**config.mk**
```make
export PLATFORM = ihp-sg13g2
export DESIGN_NAME = proj_fm_reader_flat
export DESIGN_NICKNAME = d
export VERILOG_FILES = /design/src/rtl/proj_fm_reader_if.sv /design/src/rtl/proj_fm_reader.sv /design/src/flat_wrapper.sv
export SDC_FILE = /design/constraint.sdc
export NUM_CORES = 1
export LEC_CHECK = 0
export ABC_AREA = 0
export BUFFER_PORTS_ARGS = -buffer_cell sg13g2_buf_4
export CAP_MARGIN = 25
export CORE_MARGIN = 18
export CORE_UTILIZATION = 50
export DETAILED_ROUTE_END_ITERATION = 8
export PLACE_DENSITY = 0.82
export SLEW_MARGIN = 20
export SYNTH_ARGS = -nofsm -noshare
export SYNTH_HDL_FRONTEND = slang
export SYNTH_SLANG_ARGS = --single-unit
```
**constraint.sdc**
```tcl
create_clock -name in_clk -period 2.9 [get_ports in_clk]
set_input_delay 0.145 -clock in_clk [delete_from_list [all_inputs] [get_ports in_clk]]
set_output_delay 0.145 -clock in_clk [all_outputs]
set_load 0.005 [all_outputs]
```
**src/rtl/proj_fm_reader_if.sv**
```systemverilog
// Fragment stream from the FM read sequencer to the MinHash engine.
// The master drives valid/data/pos/last and the slave drives ready.
interface proj_fm_reader_if #(
  parameter int unsigned FRAG_LEN = 64,
  parameter int unsigned IDX_W    = 12
);
  logic                out_valid;
  logic                out_ready;
  logic [FRAG_LEN-1:0] out_frag;
  logic [IDX_W-1:0]    out_pos;
  logic                out_last;

  modport master (
    output out_valid,
    output out_frag,
    output out_pos,
    output out_last,
    input  out_ready
  );

  modport slave (
    input  out_valid,
    input  out_frag,
    input  out_pos,
    input  out_last,
    output out_ready
  );
endinterface

```
**src/rtl/proj_fm_reader.sv**
```systemverilog
// Read-side sequencer for the ping-pong fragment memory: it swaps buffers, sweeps every
// fragment start position, and registers the FM read data into a valid/ready stream.
module proj_fm_reader #(
  parameter int unsigned DATA_BITS         = 2,
  parameter int unsigned FRAG_LEN          = 64,
  parameter int unsigned BUF_ENTRIES       = 1024,
  parameter int unsigned SIGNED_INDICE_LEN = 12
) (
  input  logic                         in_clk,
  input  logic                         in_rst_n,
  input  logic                         fill_done,
  input  logic                         flush,
  input  logic [FRAG_LEN-1:0]          fm_rdata,
  output logic                         chg_idx,
  output logic [SIGNED_INDICE_LEN-1:0] frag_idx,
  output logic                         busy,
  proj_fm_reader_if.master             out_if
);

  localparam int FragSyms = int'(FRAG_LEN / DATA_BITS);
  // Negative start positions give fragments whose head is zero padding.
  localparam logic [SIGNED_INDICE_LEN-1:0] StartIdx = SIGNED_INDICE_LEN'(-(FragSyms - 1));
  localparam logic [SIGNED_INDICE_LEN-1:0] EndIdx   = SIGNED_INDICE_LEN'(BUF_ENTRIES - 1);

  typedef enum logic [2:0] {StIdle, StSwap, StSettle, StSweep, StDrain, StDone} state_e;

  state_e                         state_q;
  logic                           chg_q;
  logic [SIGNED_INDICE_LEN-1:0]   idx_q;
  logic                           valid_q;
  logic [FRAG_LEN-1:0]            frag_q;
  logic [SIGNED_INDICE_LEN-1:0]   pos_q;
  logic                           last_q;
  logic                           load;

  // Output register may take a new fragment when empty or being drained this cycle.
  assign load = !valid_q || out_if.out_ready;

  always_ff @(posedge in_clk or negedge in_rst_n) begin
    if (!in_rst_n) begin
      state_q <= StIdle;
      chg_q   <= 1'b0;
      idx_q   <= '0;
      valid_q <= 1'b0;
      frag_q  <= '0;
      pos_q   <= '0;
      last_q  <= 1'b0;
    end else begin
      chg_q <= 1'b0;
      if (flush) begin
        state_q <= StIdle;
        idx_q   <= '0;
        valid_q <= 1'b0;
        last_q  <= 1'b0;
      end else begin
        unique case (state_q)
          StIdle: begin
            if (fill_done) begin
              chg_q   <= 1'b1;
              state_q <= StSwap;
            end
          end
          StSwap: begin
            idx_q   <= StartIdx;
            state_q <= StSettle;
          end
          StSettle: state_q <= StSweep;
          StSweep: begin
            if (load) begin
              frag_q  <= fm_rdata;
              pos_q   <= idx_q;
              valid_q <= 1'b1;
              if (idx_q == EndIdx) begin
                last_q  <= 1'b1;
                state_q <= StDrain;
              end else begin
                idx_q <= idx_q + SIGNED_INDICE_LEN'(1);
              end
            end
          end
          StDrain: begin
            if (out_if.out_ready) begin
              valid_q <= 1'b0;
              last_q  <= 1'b0;
              state_q <= StDone;
            end
          end
          StDone: begin
            if (fill_done) begin
              chg_q   <= 1'b1;
              state_q <= StSwap;
            end else begin
              state_q <= StIdle;
            end
          end
          default: state_q <= StIdle;
        endcase
      end
    end
  end

  assign chg_idx          = chg_q;
  assign frag_idx         = idx_q;
  assign busy             = (state_q != StIdle);
  assign out_if.out_valid = valid_q;
  assign out_if.out_frag  = frag_q;
  assign out_if.out_pos   = pos_q;
  assign out_if.out_last  = last_q;

endmodule
```
**src/flat_wrapper.sv**
```systemverilog
// flat-port wrapper written by rule: the top's interface ports become plain ports
module proj_fm_reader_flat 
#(
  parameter int unsigned DATA_BITS         = 2,
  parameter int unsigned FRAG_LEN          = 64,
  parameter int unsigned BUF_ENTRIES       = 1024,
  parameter int unsigned SIGNED_INDICE_LEN = 12
)
  (in_clk, in_rst_n, fill_done, flush, fm_rdata, chg_idx, frag_idx, busy, out_if_out_valid, out_if_out_frag, out_if_out_pos, out_if_out_last, out_if_out_ready);
  proj_fm_reader_if #(.FRAG_LEN(FRAG_LEN)) out_if_i ();
  input  logic in_clk;
  input  logic in_rst_n;
  input  logic fill_done;
  input  logic flush;
  input  logic [FRAG_LEN-1:0] fm_rdata;
  output logic chg_idx;
  output logic [SIGNED_INDICE_LEN-1:0] frag_idx;
  output logic busy;
  output wire logic [$bits(out_if_i.out_valid)-1:0] out_if_out_valid;
  output wire logic [$bits(out_if_i.out_frag)-1:0] out_if_out_frag;
  output wire logic [$bits(out_if_i.out_pos)-1:0] out_if_out_pos;
  output wire logic [$bits(out_if_i.out_last)-1:0] out_if_out_last;
  input wire logic [$bits(out_if_i.out_ready)-1:0] out_if_out_ready;
  assign out_if_out_valid = out_if_i.out_valid;
  assign out_if_out_frag = out_if_i.out_frag;
  assign out_if_out_pos = out_if_i.out_pos;
  assign out_if_out_last = out_if_i.out_last;
  assign out_if_i.out_ready = out_if_out_ready;
  proj_fm_reader #(.DATA_BITS(DATA_BITS), .FRAG_LEN(FRAG_LEN), .BUF_ENTRIES(BUF_ENTRIES), .SIGNED_INDICE_LEN(SIGNED_INDICE_LEN)) u_core (.in_clk(in_clk), .in_rst_n(in_rst_n), .fill_done(fill_done), .flush(flush), .fm_rdata(fm_rdata), .chg_idx(chg_idx), .frag_idx(frag_idx), .busy(busy), .out_if(out_if_i));
endmodule
```
# Word level (Yosys, flattened, before mapping)
# Cells that the tools add are included.
# word_totals
regBits	94
input_bits	69
out_inout_bits	92
elab_cells	54
# op_classes
add_sub_neg	1
n_eq_ne	11
n_mux	22
n_bitwise	1
reduce_logical	12
# ops
op	count
two-way mux 12 bit	3
one-hot mux 12 bit (2 select lines)	1
one-hot mux 3 bit (6 select lines)	1
two-way mux 3 bit	5
adder 12 x 1 -> 12 bit (second input constant)	1
equality test 12 x 10 -> 1 bit (second input constant)	1
two-way mux 1 bit	10
!= test 3 bit (second input constant)	3
AND reduction 3 bit	3
nonzero test 3 bit	3
AND reduction 4 bit	2
equality test 3 x 2 -> 1 bit (second input constant)	2
equality test 3 bit (second input constant)	2
!= test 3 x 2 -> 1 bit (second input constant)	2
one-hot mux 1 bit (2 select lines)	2
equality test 3 x 1 -> 1 bit (second input constant)	1
zero test 3 bit	1
OR reduction 2 bit	1
zero test 1 bit	1
logical OR 1 bit	1
NOT 1 bit	1

# Longest topological paths before layout
# Gate-level depths: netlist of run 1.
# logic_depth
word_depth	5
ltp_mapped	8
mapped_depth_nobuf	5

# Worst setup path after synthesis of run 1
# No wires, ideal clock.
# synth_path
path_kind	reg-to-reg
start	reg u_core.idx_q[0], in the netlist u_core.frag_idx[0]
end	reg u_core.idx_q[8], in the netlist u_core.frag_idx[8]
setup_time_ns	0.119
arrival_ns	0.960
t_required_ns	2.781
setup_slack_ns	1.821
path_stages_with_launch	6
n_path_buf	0
synth_period_minus_slack_ns	1.079
cell_sequence	dfrbpq_1 nand3_1 nor3_2 a21o_1 nor4_1 a21o_1
# synth_via
elab_chain_len	5
elab_cells_between_ends	8
cone_classes	add/sub: 1; eq/ne: 2; mux: 4; reduce/logical: 1
# synth_rtl
item	line_no	text
from (decl)	proj_fm_reader.sv:29	logic [SIGNED_INDICE_LEN-1:0] idx_q;
from (signal assigned)	proj_fm_reader.sv:64	idx_q <= StartIdx;
from (signal assigned)	proj_fm_reader.sv:77	idx_q <= idx_q + SIGNED_INDICE_LEN'(1);
adder 12 x 1 -> 12 bit	proj_fm_reader.sv:77	
two-way mux 12 bit	proj_fm_reader.sv:73	if (idx_q == EndIdx) begin
two-way mux 12 bit	proj_fm_reader.sv:69	if (load) begin
one-hot mux 12 bit (2 select lines)	proj_fm_reader.sv:56	unique case (state_q)
two-way mux 12 bit	proj_fm_reader.sv:50	if (flush) begin
# Several ways; a longest one is shown, not always the timed one. The select of a mux whose other input is x is not followed.
# A chain may end at the register's enable or synchronous reset.

# Worst setup path in the final report of run 1
# layout_path
start	reg u_core.state_q[0]
end	reg u_core.frag_q[15], in the netlist u_core.out_if.out_frag[15]
# layout_via
elab_chain_len	2
# layout_rtl
item	line_no	text
from (decl)	proj_fm_reader.sv:27	state_e state_q;
from (signal assigned)	proj_fm_reader.sv:41	state_q <= StIdle;
from (signal assigned)	proj_fm_reader.sv:51	state_q <= StIdle;
from (signal assigned)	proj_fm_reader.sv:60	state_q <= StSwap;
equality test 3 x 2 -> 1 bit	proj_fm_reader.sv:56	
AND reduction 3 bit (no source line)	n/a	
to (signal assigned)	proj_fm_reader.sv:70	frag_q <= fm_rdata;
to (decl)	proj_fm_reader.sv:31	logic [FRAG_LEN-1:0] frag_q;
# Every way passes these cells.

==> results of run 1 <==
-- metrics by stage --
stage          instance area (µm²)  setup slack, ns  hold slack (ns)  cells  utilization
2_1_floorplan                 7134            1.821           0.2420    287            -
3_3_place_gp                  9497            1.274           0.2761    465       0.6808
3_5_place_dp                  9497            1.176           0.2788    465       0.6808
4_1_cts                      10830            1.162        0.0001898    541       0.7764
5_1_grt                      10980            1.025           0.1232    550       0.7869
6_report                     10980            1.117           0.1320    550       0.7869
-- metal layers --
metal	routed length, µm	track usage	part of all wire
Metal2	10500	0.2753	0.57
Metal3	7423	0.1466	0.41
Metal4	394	0	0.022
Metal5	2	0	0.00011
-- final cells by class --
type	count	area, µm²	area share
flip-flops and latches	94	4605	0.4195
repair buffers	258	3634	0.3311
multi-input cells	172	2297	0.2093
clock buffers	17	391.9	0.03570
inverters	7	38.10	0.003471
clock inverters	2	10.89	0.0009917
-- synthesized netlist by cell type --
library cell	count
a21o_1	8
a21oi_1	13
a21oi_2	1
a221oi_1	2
a22oi_1	2
and2_1	2
and3_1	2
and4_1	1
buf_1	3
buf_2	6
buf_8	5
dfrbpq_1	94
inv_1	7
mux2_1	75
nand2_1	10
nand2b_1	7
nand3_1	5
nand3b_1	2
nand4_1	4
nor2_1	11
nor2b_1	6
nor3_1	7
nor3_2	2
nor4_1	2
o21ai_1	10
-- cell families (layout without fill, tap and decap cells) --
group | Yosys count | in the layout
buf+inv | 21 | 284
simple gates | 61 | 61
compound gates | 36 | 36
mux | 75 | 75
flops | 94 | 94
-- worst paths after layout --
path                                               start                          to  slack [ns]  cells after the start
worst max-delay path                   u_core.state_q[0]  u_core.out_if.out_frag[15]        1.12                      5
worst min-delay path                    out_if_out_ready     u_core.out_if.out_valid        0.13                      4
worst max register to register         u_core.state_q[0]  u_core.out_if.out_frag[15]        1.12                      5
worst min register to register  u_core.out_if.out_pos[9]    u_core.out_if.out_pos[9]        0.29                      2
max in group asynchronous                       in_rst_n  u_core.out_if.out_frag[15]        1.50                      6
min in group asynchronous                       in_rst_n  u_core.out_if.out_frag[61]        0.40                      2
-- power by group through the flow --
| stage | Sequential, mW | Clock, mW | Combinational, mW |
|---|---|---|---|
| after floorplan | 2.50 | 0 | 0.260 |
| after global placement | 2.53 | 0 | 0.896 |
| after detailed placement | 2.54 | 0 | 0.917 |
| after CTS | 2.53 | 0.737 | 0.974 |
| after global routing | 2.57 | 0.811 | 1.07 |
| final | 2.54 | 0.754 | 1.00 |
-- timing repair --
item	in CTS	in global routing
resized for setup	0	0
setup endpoints to repair	0	0
hold buffers	57	9
hold endpoints to repair	60	9
setup buffers	0	0
-- flip-flops by register name (all words and copies together), names as in the netlist --
| signal | count |
|---|---|
| u_core.out_if.out_last | 1 |
| u_core.out_if.out_valid | 1 |
| u_core.out_if.out_pos | 12 |
| u_core.state_q | 3 |
| u_core.out_if.out_frag | 64 |
| u_core.chg_idx | 1 |
| u_core.frag_idx | 12 |
-- worst register-to-register path: cells and delay by family, from the launching register on --
| kind | cells | stage delay [ns] |
|---|---|---|
| DFF | 1 | 0.26 |
| buffers and inverters | 2 | 0.53 |
| and+or+nand+nor | 2 | 0.64 |
| muxes | 1 | 0.23 |
==> metrics.txt, run 1 <==
# TYPE chip_impl_metric gauge
chip_impl_metric{name="std_cell_rows",unit=""} 31
chip_impl_metric{name="critical_path_arrival",unit="ns"} 2.00
chip_impl_info{name="timing.critical_path.to_type",value="register"} 1
chip_impl_metric{name="synth-xor-area-share",unit=""} 0
chip_impl_info{name="highest_count_cells_in_the_layout_ignoring_fill_and_taps",value="buf_4, dfrbpq_1, mux2_1, dlygate4sd3_1, buf_1"} 1
chip_impl_metric{name="grt_pass1_wl",unit="mm"} 26.77
chip_impl_metric{name="p_int",unit="mW"} 3.460
chip_impl_metric{name="io_pins",unit=""} 161
chip_impl_metric{name="initial_antenna_violation_count",unit=""} 0
chip_impl_metric{name="detailedRoute.firstPassIterationCount",unit=""} 4
chip_impl_metric{name="ys_types",unit=""} 25
chip_impl_metric{name="number_of_max_fanout_violations_in_the_final_report",unit=""} 1
chip_impl_info{name="run_status",value="complete, but fails checks"} 1
chip_impl_metric{name="gp_congestion",unit=""} 0.5036
chip_impl_metric{name="nWellTaps",unit=""} 0
chip_impl_metric{name="min_period",unit="ns"} 1.783
chip_impl_metric{name="die-height",unit="µm"} 155.5
chip_impl_metric{name="hpwlAfterDp",unit="mm"} 12.08
chip_impl_metric{name="total_wirelength_of_the_detailed_routed_design",unit="mm"} 18.32
chip_impl_metric{name="synth_warnings",unit=""} 1
chip_impl_metric{name="slew_limit_headroom",unit=""} 0.8648
chip_impl_metric{name="leakage",unit="nW"} 310.3
chip_impl_metric{name="period_share",unit=""} 0.6147
chip_impl_metric{name="synth-compound-area-share",unit=""} 0.05263
chip_impl_metric{name="switching_power_summed_over_all_nets",unit="mW"} 0.8297
chip_impl_metric{name="timing.clock.skew",unit="ns"} 0.004540
chip_impl_metric{name="report.power.total",unit="mW"} 4.290
chip_impl_metric{name="via_count",unit=""} 3273
chip_impl_metric{name="floorplan.initialDensity",unit=""} 0.5114
chip_impl_info{name="ys_top_cells_by_area",value="dfrbpq_1, mux2_1, a21oi_1"} 1
chip_impl_metric{name="layout.filler_cells",unit=""} 466
chip_impl_metric{name="max_clk_rate",unit="MHz"} 560.9
chip_impl_metric{name="avgSynthCellArea",unit="µm²"} 24.86
chip_impl_metric{name="slew_viol_final",unit=""} 0
chip_impl_metric{name="clock_sinks",unit=""} 94
chip_impl_metric{name="grt_max_degree",unit=""} 17
chip_impl_metric{name="power-per-cell-area",unit="nW/µm²"} 390.8
chip_impl_info{name="path_cells",value="nand3b_1 > nor3_2 > buf_1 > buf_1 > mux2_1"} 1
chip_impl_info{name="rsz0062_at_grt",value="no"} 1
chip_impl_metric{name="cp_num_buf_inv",unit=""} 2
chip_impl_metric{name="route.detailed.drc",unit=""} 0
chip_impl_metric{name="switching_share",unit=""} 0.1934
chip_impl_metric{name="buffer_ports.inserted",unit=""} 160
chip_impl_info{name="path_class",value="reg -> reg"} 1
chip_impl_metric{name="drt-wirelength-per-cell",unit="µm"} 33.31
chip_impl_metric{name="diode_insertion_count_for_antenna_repair",unit=""} 0
chip_impl_metric{name="setup_total_neg_slack",unit="ns"} 0
chip_impl_metric{name="area_delta_synth_final",unit="%"} 53.87
chip_impl_metric{name="vias_in_the_first_global_route",unit=""} 3409
chip_impl_metric{name="synthSimpleGateAreaFrac",unit=""} 0.07859
chip_impl_metric{name="synth.mux.area_fraction",unit=""} 0.1907
chip_impl_metric{name="grt_overflow",unit=""} 0
chip_impl_info{name="cpMaxStageDelayCell",value="nor3_2"} 1
chip_impl_metric{name="count_of_state_elements_after_synthesis",unit=""} 94
chip_impl_info{name="crit_family",value="simple AND/OR/NAND/NOR gates"} 1
chip_impl_metric{name="clkTransAtPathRegs",unit="ns"} 0.04
chip_impl_info{name="synth_area_leader_cell",value="dfrbpq_1"} 1
chip_impl_metric{name="worst_path_largest_cell_delay",unit="ns"} 0.35
chip_impl_metric{name="final_hold_violation_count",unit=""} 0
chip_impl_metric{name="setup_violation_total_in_the_final_timing_report",unit=""} 0
chip_impl_metric{name="timing.critical_path.fanout_max",unit=""} 8
chip_impl_metric{name="cts-root-to-sink-buffers",unit=""} 2
chip_impl_metric{name="synthesis.instances",unit=""} 287
chip_impl_metric{name="cts_htree_levels",unit=""} 4
chip_impl_metric{name="placeableCoreArea",unit="µm²"} 13950
chip_impl_metric{name="max_slew.worst_pin.slew",unit="ns"} 0.3390
chip_impl_metric{name="drt-initial-drc-count",unit=""} 200
chip_impl_info{name="startpoint_type",value="register"} 1
chip_impl_info{name="combinational_family_with_the_most_area_after_synthesis",value="multiplexers"} 1
chip_impl_metric{name="floorplan.die_area",unit="µm²"} 24160
chip_impl_metric{name="comb_power_share",unit=""} 0.233
chip_impl_metric{name="groute.usage.overall",unit=""} 0.1016
chip_impl_metric{name="ant_nets",unit=""} 0
chip_impl_info{name="most_frequent_cell_on_critical_path",value="buf_1"} 1
chip_impl_metric{name="final_layout_size_suffix_gt1_frac",unit=""} 0.3291
chip_impl_metric{name="share_of_the_yosys_chip_area_belonging_to_registers",unit=""} 0.6455
chip_impl_metric{name="clock_power_share",unit=""} 0.176
chip_impl_metric{name="worstSkewPairLatency",unit="ns"} 0.34
chip_impl_info{name="min-delay-path-class",value="in -> reg"} 1
chip_impl_metric{name="avgViaCountPerCell",unit=""} 5.951
chip_impl_metric{name="synth_largest_type_area_fraction",unit=""} 0.6455
chip_impl_metric{name="floorplan.die.width",unit="µm"} 155.5
chip_impl_metric{name="synth.cell_area",unit="µm²"} 7134
chip_impl_metric{name="synth_nets",unit=""} 356
chip_impl_metric{name="critical_path_required",unit="ns"} 3.12
chip_impl_metric{name="cap_violations",unit=""} 0
chip_impl_info{name="layout.cells.most_common",value="buf_4"} 1
chip_impl_info{name="failed_checks",value="max-fanout violations"} 1
chip_impl_metric{name="ir_drop",unit="mV"} 14.40
chip_impl_metric{name="seq_power_share",unit=""} 0.591
chip_impl_info{name="tritoncts",value="done"} 1
chip_impl_info{name="clock-root-buffer",value="buf_4"} 1
chip_impl_metric{name="num-nets-final",unit=""} 619
chip_impl_metric{name="numCtsBuffers",unit=""} 17
Note: power is estimated with default switching activity, not from simulation.
==> run 2, diff against run 1 <==
--- a/config.mk
+++ b/config.mk
@@ -5,7 +5,7 @@
 export SDC_FILE = /design/constraint.sdc
 export NUM_CORES = 1
 export LEC_CHECK = 0
-export ABC_AREA = 0
+export ABC_AREA = 1
 export BUFFER_PORTS_ARGS = -buffer_cell sg13g2_buf_4
 export CAP_MARGIN = 25
 export CORE_MARGIN = 18
==> constraint.sdc (replaced) <==
create_clock -name in_clk -period 1.8 [get_ports in_clk]
set_input_delay 0.09 -clock in_clk [delete_from_list [all_inputs] [get_ports in_clk]]
set_output_delay 0.09 -clock in_clk [all_outputs]
set_load 0.005 [all_outputs]
==> run 2 against run 1 <==
Effect of this change:
- the run still ends with max-fanout violations unresolved
- synthesized cell count grew 9.8%
- sequential share of layout area shrank 0.45 points
- power is 85% higher
- highest routed layer is now Metal4
==> metrics.txt, run 2 <==
# TYPE chip_impl_metric gauge
chip_impl_info{name="run_status",value="complete, but fails checks"} 1
chip_impl_info{name="failed_checks",value="max-fanout violations"} 1
chip_impl_metric{name="clock_sinks",unit=""} 94
chip_impl_info{name="timing.critical_path.to_type",value="register"} 1
chip_impl_info{name="dominantRegCellSynth",value="dfrbpq_1"} 1
chip_impl_metric{name="drt-initial-drc-count",unit=""} 263
chip_impl_metric{name="drt-wirelength-per-cell",unit="µm"} 32.37
chip_impl_metric{name="worstSkewPairLatency",unit="ns"} 0.34
chip_impl_metric{name="final_layout_size_suffix_gt1_frac",unit=""} 0.3316
chip_impl_metric{name="route.detailed.drc",unit=""} 0
chip_impl_metric{name="synth.cell_area",unit="µm²"} 7143
chip_impl_metric{name="via_count",unit=""} 3322
chip_impl_metric{name="ant_nets",unit=""} 0
chip_impl_metric{name="floorplan.die_area",unit="µm²"} 24190
chip_impl_metric{name="clkTransAtPathRegs",unit="ns"} 0.04
chip_impl_metric{name="timing.critical_path.fanout_max",unit=""} 8
chip_impl_metric{name="slew_viol_final",unit=""} 0
chip_impl_metric{name="max_clk_rate",unit="MHz"} 619.4
chip_impl_info{name="min-delay-path-class",value="in -> async"} 1
chip_impl_metric{name="grt_pass1_wl",unit="mm"} 28.33
chip_impl_metric{name="nWellTaps",unit=""} 0
chip_impl_metric{name="layout_setup_ws",unit="ns"} 0.1856
chip_impl_info{name="clock-root-buffer",value="buf_4"} 1
chip_impl_metric{name="cp_num_buf_inv",unit=""} 3
chip_impl_info{name="synth.cells.most_frequent",value="dfrbpq_1, mux2_1, nand2_1, o21ai_1, inv_1"} 1
chip_impl_metric{name="num-nets-final",unit=""} 654
chip_impl_metric{name="setup_violation_total_in_the_final_timing_report",unit=""} 0
chip_impl_metric{name="initial_antenna_violation_count",unit=""} 0
chip_impl_metric{name="post-route-cell-area",unit="µm²"} 11100
chip_impl_info{name="synth_area_leader_cell",value="dfrbpq_1"} 1
chip_impl_metric{name="area_delta_synth_final",unit="%"} 55.35
chip_impl_metric{name="numCtsBuffers",unit=""} 17
chip_impl_metric{name="critical_path_arrival",unit="ns"} 1.83
chip_impl_metric{name="max_slew.worst_pin.slew",unit="ns"} 0.2627
chip_impl_metric{name="metal4WireLength",unit="µm"} 473
chip_impl_metric{name="detailedRoute.firstPassIterationCount",unit=""} 4
chip_impl_metric{name="setup_total_neg_slack",unit="ns"} 0
chip_impl_info{name="regToRegEndpoint",value="u_core.out_if.out_frag[46]"} 1
chip_impl_metric{name="layout.filler_cells",unit=""} 468
chip_impl_metric{name="floorplan.die.width",unit="µm"} 155.5
chip_impl_metric{name="gp_congestion",unit=""} 0.5299
chip_impl_info{name="tritoncts",value="done"} 1
chip_impl_metric{name="total_wirelength_of_the_detailed_routed_design",unit="mm"} 18.94
chip_impl_metric{name="layout.core_utilization",unit=""} 0.7955
chip_impl_metric{name="floorplan.initialDensity",unit=""} 0.5121
chip_impl_metric{name="timing.reg2reg.setup_slack",unit="ns"} 0.19
chip_impl_metric{name="cts_htree_levels",unit=""} 4
chip_impl_metric{name="avgViaCountPerCell",unit=""} 5.679
chip_impl_info{name="crit_family",value="simple AND/OR/NAND/NOR gates"} 1
chip_impl_metric{name="min_period",unit="ns"} 1.614
chip_impl_info{name="rsz0062_at_grt",value="no"} 1
chip_impl_info{name="ys_top_cells_by_area",value="dfrbpq_1, mux2_1, nand2_1"} 1
chip_impl_metric{name="count_of_state_elements_after_synthesis",unit=""} 94
chip_impl_metric{name="grt_max_degree",unit=""} 17
chip_impl_metric{name="synth_largest_type_area_fraction",unit=""} 0.6447
chip_impl_metric{name="hpwlAfterDp",unit="mm"} 12.63
chip_impl_metric{name="leakage",unit="nW"} 305.3
chip_impl_metric{name="ys_types",unit=""} 23
chip_impl_metric{name="final_hold_violation_count",unit=""} 0
chip_impl_info{name="path_class",value="reg -> reg"} 1
chip_impl_metric{name="power-per-cell-area",unit="nW/µm²"} 714.5
chip_impl_metric{name="dp_slack",unit="ns"} 0.2120
chip_impl_metric{name="rr_worst_depth",unit=""} 8
chip_impl_metric{name="largest_register_ff_count",unit=""} 64
chip_impl_metric{name="synth_warnings",unit=""} 1
chip_impl_metric{name="worst_path_largest_cell_delay",unit="ns"} 0.26
chip_impl_metric{name="worst_hold_slack",unit="ns"} 0.05948
chip_impl_metric{name="dpl-instance-area",unit="µm²"} 9600
chip_impl_metric{name="timing.clock.skew",unit="ns"} 0.005058
chip_impl_info{name="path_cells",value="nand2_1 > nor2_2 > inv_1 > nor2_2 > nand2_1 > buf_4 > buf_1 > mux2_1"} 1
chip_impl_metric{name="period_share",unit=""} 0.8969
chip_impl_metric{name="grt_overflow",unit=""} 0
chip_impl_metric{name="synth_nets",unit=""} 384
chip_impl_metric{name="postCtsSetupBuffers",unit=""} 0
chip_impl_info{name="highest_count_cells_in_the_layout_ignoring_fill_and_taps",value="buf_4, dfrbpq_1, dlygate4sd3_1, mux2_1, nand2_1"} 1
chip_impl_metric{name="synthesis.instances",unit=""} 315
chip_impl_info{name="startpoint_type",value="register"} 1
chip_impl_metric{name="share_of_the_yosys_chip_area_belonging_to_registers",unit=""} 0.6447
chip_impl_metric{name="std_cell_rows",unit=""} 31
chip_impl_metric{name="cap_violations",unit=""} 0
chip_impl_info{name="crit-reg2reg-launch",value="u_core.state_q[0]"} 1
chip_impl_info{name="yosysMostFrequentCell",value="dfrbpq_1"} 1
chip_impl_metric{name="diode_insertion_count_for_antenna_repair",unit=""} 0
chip_impl_metric{name="die-height",unit="µm"} 155.5
chip_impl_metric{name="metal3_wirelength",unit="mm"} 7.880
chip_impl_info{name="cpMaxStageDelayCell",value="nand2_1"} 1
chip_impl_info{name="layout.cells.most_common",value="buf_4"} 1
chip_impl_metric{name="vias_in_the_first_global_route",unit=""} 3587
chip_impl_metric{name="io_pins",unit=""} 161
chip_impl_metric{name="number_of_max_fanout_violations_in_the_final_report",unit=""} 1
chip_impl_metric{name="avgSynthCellArea",unit="µm²"} 22.68
chip_impl_metric{name="slew_limit_headroom",unit=""} 0.8952
chip_impl_metric{name="cts-root-to-sink-buffers",unit=""} 2
chip_impl_metric{name="groute.usage.overall",unit=""} 0.1082
chip_impl_metric{name="placeableCoreArea",unit="µm²"} 13950
chip_impl_metric{name="critical_path_required",unit="ns"} 2.01
chip_impl_metric{name="buffer_ports.inserted",unit=""} 160
chip_impl_metric{name="ir_drop",unit="mV"} 11.50
chip_impl_metric{name="detail_route.wirelength.metal2",unit="mm"} 10.58
[run 2: cell count changes after synthesis, moves of 5 or more]
cell,delta
inv_1,+13
nor3_1,-5
nand2_2,+5
a21oi_1,-5
nor2b_1,-6
nand2_1,+36
a21o_1,-7
mux2_1,-9
o21ai_1,+15
nand2b_1,-5
[run 2: per-layer routing]
metal | global-route usage | vias up | share of wire
Metal1 | - | 1697 | -
Metal2 | 0.2941 | 1563 | 0.56
Metal3 | 0.1534 | 62 | 0.42
Metal4 | 0.002475 | 0 | 0.025
Metal5 | 0 | - | 0
[run 2: logic make-up (layout without fill, tap and decap cells)]
kind of cell	Yosys count	count (layout)	share of synthesized area
buffers and inverters	34	304	0.04064
AND/OR/NAND/NOR	83	83	0.09576
multiplexers	66	66	0.1676
flip-flops	94	94	0.6447
XOR/XNOR	3	3	0.006096
AO/OA/AOI/OAI	35	35	0.04521
[run 2: stage by stage]
step                std cells  total power, mW
floorplan                 315            5.136
global placement          499            6.514
detailed placement        499            6.572
CTS                       585            7.848
global route              585            8.282
finish                    585            7.928
[run 2: repair_timing]
action / 4_1_cts / 5_1_grt
hold endpoints to repair: 67 / 0
hold buffers: 67 / 0
gates resized for setup: 0 / 0
[run 2: how the worst max path moves through the flow]
| stage | from | endpoint | cells past startpoint |
|---|---|---|---|
| 4_1_cts | u_core.state_q[0] | u_core.out_if.out_frag[3] | 8 |
| 3_3_place_gp | u_core.state_q[0] | u_core.out_if.out_frag[0] | 8 |
| 5_1_grt | u_core.state_q[0] | u_core.out_if.out_frag[46] | 8 |
| 6_report | u_core.state_q[0] | u_core.out_if.out_frag[46] | 8 |
| 2_1_floorplan | u_core.frag_idx[1] | u_core.frag_idx[7] | 10 |
| 3_5_place_dp | u_core.state_q[0] | u_core.out_if.out_frag[3] | 8 |
[run 2: layout make-up]
| class | count | area, µm² | share of cell area |
|---|---|---|---|
| clock buffers | 17 | 391.9 | 0.03532 |
| flip-flops and latches | 94 | 4605 | 0.4150 |
| repair buffers | 264 | 3725 | 0.3357 |
| multi-input cells | 187 | 2248 | 0.2026 |
| inverters | 21 | 116.1 | 0.01046 |
| clock inverters | 2 | 10.89 | 0.0009810 |
[run 2: power by group]
part	total [mW]	switching (mW)	internal [mW]
combinational	2.26	0.800	1.46
clock	1.19	0.514	0.674
sequential	4.48	0.410	4.07
==> run 3, diff against run 2 <==
--- a/config.mk
+++ b/config.mk
@@ -6,12 +6,11 @@
 export NUM_CORES = 1
 export LEC_CHECK = 0
 export ABC_AREA = 1
-export BUFFER_PORTS_ARGS = -buffer_cell sg13g2_buf_4
+export BUFFER_PORTS_ARGS = -buffer_cell sg13g2_buf_2
 export CAP_MARGIN = 25
 export CORE_MARGIN = 18
-export CORE_UTILIZATION = 50
+export CORE_UTILIZATION = 35
 export DETAILED_ROUTE_END_ITERATION = 8
-export PLACE_DENSITY = 0.82
 export SLEW_MARGIN = 20
 export SYNTH_ARGS = -nofsm -noshare
 export SYNTH_HDL_FRONTEND = slang
==> run 3 against run 2 <==
Effect of this change:
- the run still ends with max-fanout violations unresolved
- via count shrank 3.6%
- worst hold slack lost 0.023 ns
- power grew 2.7%
- sequential power shrank 1%
- clock skew shrank 0.0017 ns
- wire length shrank 8.5%
- critical endpoint is now u_core.out_if.out_frag[5]
- largest cell class unchanged
==> metrics.txt, run 3 (same netlist as run 2, synthesis figures left out) <==
# TYPE chip_impl_metric gauge
chip_impl_info{name="run_status",value="complete, but fails checks"} 1
chip_impl_info{name="failed_checks",value="max-fanout violations"} 1
chip_impl_metric{name="layout.filler_cells",unit=""} 1059
chip_impl_metric{name="max_slew.worst_pin.slew",unit="ns"} 0.2621
chip_impl_metric{name="grt_max_degree",unit=""} 17
chip_impl_metric{name="grt_pass1_wl",unit="mm"} 25.29
chip_impl_metric{name="cts_htree_levels",unit=""} 4
chip_impl_info{name="min-delay-path-class",value="in -> async"} 1
chip_impl_metric{name="critical_path_arrival",unit="ns"} 1.77
chip_impl_metric{name="cts-root-to-sink-buffers",unit=""} 2
chip_impl_metric{name="io_pins",unit=""} 161
chip_impl_metric{name="slew_viol_final",unit=""} 0
chip_impl_metric{name="setup_total_neg_slack",unit="ns"} 0
chip_impl_metric{name="std_cell_rows",unit=""} 37
chip_impl_info{name="layout.cells.most_common",value="buf_2"} 1
chip_impl_metric{name="postCtsHoldBufs",unit=""} 65
chip_impl_metric{name="diode_insertion_count_for_antenna_repair",unit=""} 0
chip_impl_metric{name="clock_power_share",unit=""} 0.239
chip_impl_metric{name="p_int",unit="mW"} 6.456
chip_impl_metric{name="number_of_max_fanout_violations_in_the_final_report",unit=""} 1
chip_impl_metric{name="clkTransAtPathRegs",unit="ns"} 0.03
chip_impl_metric{name="cap_violations",unit=""} 0
chip_impl_metric{name="leakage",unit="nW"} 685.0
chip_impl_info{name="highest_count_cells_in_the_layout_ignoring_fill_and_taps",value="buf_2, dfrbpq_1, mux2_1, dlygate4sd3_1, nand2_1"} 1
chip_impl_metric{name="ant_nets",unit=""} 0
chip_impl_metric{name="gp_congestion",unit=""} 0.4952
chip_impl_metric{name="layout.core_utilization",unit=""} 0.5273
chip_impl_metric{name="power-per-cell-area",unit="nW/µm²"} 774.4
chip_impl_metric{name="timing.critical_path.fanout_max",unit=""} 8
chip_impl_info{name="startpoint_type",value="register"} 1
chip_impl_metric{name="switching_power_summed_over_all_nets",unit="mW"} 1.684
chip_impl_metric{name="total_wirelength_of_the_detailed_routed_design",unit="mm"} 17.32
chip_impl_metric{name="worstSkewPairLatency",unit="ns"} 0.29
chip_impl_metric{name="worst_path_largest_cell_delay",unit="ns"} 0.22
chip_impl_metric{name="placeableCoreArea",unit="µm²"} 19940
chip_impl_info{name="path_cells",value="nand2_1 > nor2_2 > inv_1 > nor2_2 > nand2_1 > buf_2 > buf_4 > buf_1 > mux2_1"} 1
chip_impl_metric{name="worst_hold_slack",unit="ns"} 0.03629
chip_impl_metric{name="die-height",unit="µm"} 178.9
chip_impl_metric{name="num-nets-final",unit=""} 651
chip_impl_info{name="cpMaxStageDelayCell",value="dfrbpq_1"} 1
chip_impl_metric{name="cts_resized",unit=""} 0
chip_impl_metric{name="area_delta_synth_final",unit="%"} 47.17
chip_impl_metric{name="vias_in_the_first_global_route",unit=""} 3441
chip_impl_metric{name="grt_overflow",unit=""} 0
chip_impl_metric{name="comb_power_share",unit=""} 0.219
chip_impl_metric{name="numCtsBuffers",unit=""} 17
chip_impl_metric{name="slew_limit_headroom",unit=""} 0.8955
chip_impl_info{name="rsz0062_at_grt",value="no"} 1
chip_impl_info{name="crit-reg2reg-launch",value="u_core.state_q[0]"} 1
chip_impl_metric{name="clock_sinks",unit=""} 94
chip_impl_metric{name="postCtsSetupBuffers",unit=""} 0
chip_impl_metric{name="drt-initial-drc-count",unit=""} 129
chip_impl_metric{name="dp_slack",unit="ns"} 0.2377
chip_impl_metric{name="nWellTaps",unit=""} 0
chip_impl_info{name="tritoncts",value="done"} 1
chip_impl_metric{name="detailedRoute.firstPassIterationCount",unit=""} 4
chip_impl_metric{name="min_period",unit="ns"} 1.605
chip_impl_metric{name="initial_antenna_violation_count",unit=""} 0
chip_impl_metric{name="largest_register_ff_count",unit=""} 64
chip_impl_metric{name="seq_power_share",unit=""} 0.543
chip_impl_metric{name="buffer_ports.inserted",unit=""} 160
chip_impl_metric{name="critical_path_required",unit="ns"} 1.97
chip_impl_metric{name="timing.clock.skew",unit="ns"} 0.003370
chip_impl_info{name="clock-root-buffer",value="buf_8"} 1
chip_impl_metric{name="drt-wirelength-per-cell",unit="µm"} 29.76
chip_impl_metric{name="floorplan.die.width",unit="µm"} 178.9
chip_impl_metric{name="final_layout_size_suffix_gt1_frac",unit=""} 0.3247
chip_impl_metric{name="route.detailed.drc",unit=""} 0
chip_impl_metric{name="via_count",unit=""} 3204
chip_impl_metric{name="period_share",unit=""} 0.8914
chip_impl_metric{name="avgViaCountPerCell",unit=""} 5.505
chip_impl_info{name="regToRegEndpoint",value="u_core.out_if.out_frag[5]"} 1
chip_impl_metric{name="groute.usage.overall",unit=""} 0.07192
chip_impl_metric{name="setup_violation_total_in_the_final_timing_report",unit=""} 0
chip_impl_metric{name="ir_drop",unit="mV"} 5.582
chip_impl_metric{name="timing.reg2reg.setup_slack",unit="ns"} 0.20
chip_impl_metric{name="floorplan.initialDensity",unit=""} 0.3583
chip_impl_metric{name="final_hold_violation_count",unit=""} 0
chip_impl_metric{name="switching_share",unit=""} 0.2069
chip_impl_info{name="path_class",value="reg -> reg"} 1
chip_impl_info{name="timing.critical_path.to_type",value="register"} 1
chip_impl_metric{name="floorplan.die_area",unit="µm²"} 31990
chip_impl_metric{name="hpwlAfterDp",unit="mm"} 12.64
chip_impl_metric{name="rr_worst_depth",unit=""} 9
chip_impl_metric{name="layout_setup_ws",unit="ns"} 0.1955
chip_impl_metric{name="max_clk_rate",unit="MHz"} 623.2
==> run 3: cell types whose count changed in the layout (fill, tap and decap cells not counted), sizes merged <==
cell	before	now
dlygate4sd3	67	65
buf	214	213
==> run 3: power groups by stage <==
stage	sequential, mW	clock (mW)	combinational (mW)
final	4.42	1.94	1.78
after global placement	4.42	0	1.68
after global routing	4.49	2.05	1.95
after floorplan	4.39	0	0.748
after detailed placement	4.44	0	1.69
after CTS	4.42	1.98	1.80
==> run 3: stage by stage <==
stage	total power, mW	cell area [µm²]	std cells
4_1_cts	8.194	10510	582
3_5_place_dp	6.129	8691	498
3_3_place_gp	6.104	8691	498
5_1_grt	8.490	10510	582
6_report	8.141	10510	582
2_1_floorplan	5.136	7143	315
==> run 3: per-layer routing <==
| metal | routed length [µm] | global-route usage | up-vias |
|---|---|---|---|
| Metal1 | - | - | 1687 |
| Metal4 | 246 | 0.002405 | 0 |
| Metal2 | 9262 | 0.1778 | 1486 |
| Metal3 | 7811 | 0.1144 | 31 |
| Metal5 | 0 | 0 | - |
==> run 3: how the worst max path moves through the flow <==
| stage | from | slack, ns | endpoint | depth (start not counted) |
|---|---|---|---|---|
| after global routing | u_core.state_q[0] | 0.02 | u_core.out_if.out_frag[5] | 9 |
| final | u_core.state_q[0] | 0.20 | u_core.out_if.out_frag[5] | 9 |
| after detailed placement | u_core.state_q[0] | 0.24 | u_core.out_if.out_frag[6] | 9 |
| after floorplan | u_core.frag_idx[1] | 0.47 | u_core.frag_idx[7] | 10 |
| after CTS | u_core.state_q[0] | 0.22 | u_core.out_if.out_frag[6] | 9 |
| after global placement | u_core.state_q[0] | 0.34 | u_core.out_if.out_frag[8] | 9 |
==> run 3: worst max-delay path: cells and delay by family, from the launching register on <==
kind | cells | cell delay [ns]
buffers and inverters | 4 | 0.56
and+or+nand+nor | 4 | 0.50
DFF | 1 | 0.22
muxes | 1 | 0.19
==> run 3: layout make-up <==
class,instances,area [µm²],share of cell area
Clock inverter,2,10.89,0.001036
Timing Repair Buffer,261,2783,0.2648
Multi-Input combinational cell,187,2248,0.2138
Inverter,21,116.1,0.01105
Sequential cell,94,4605,0.4380
Clock buffer,17,749.3,0.07128
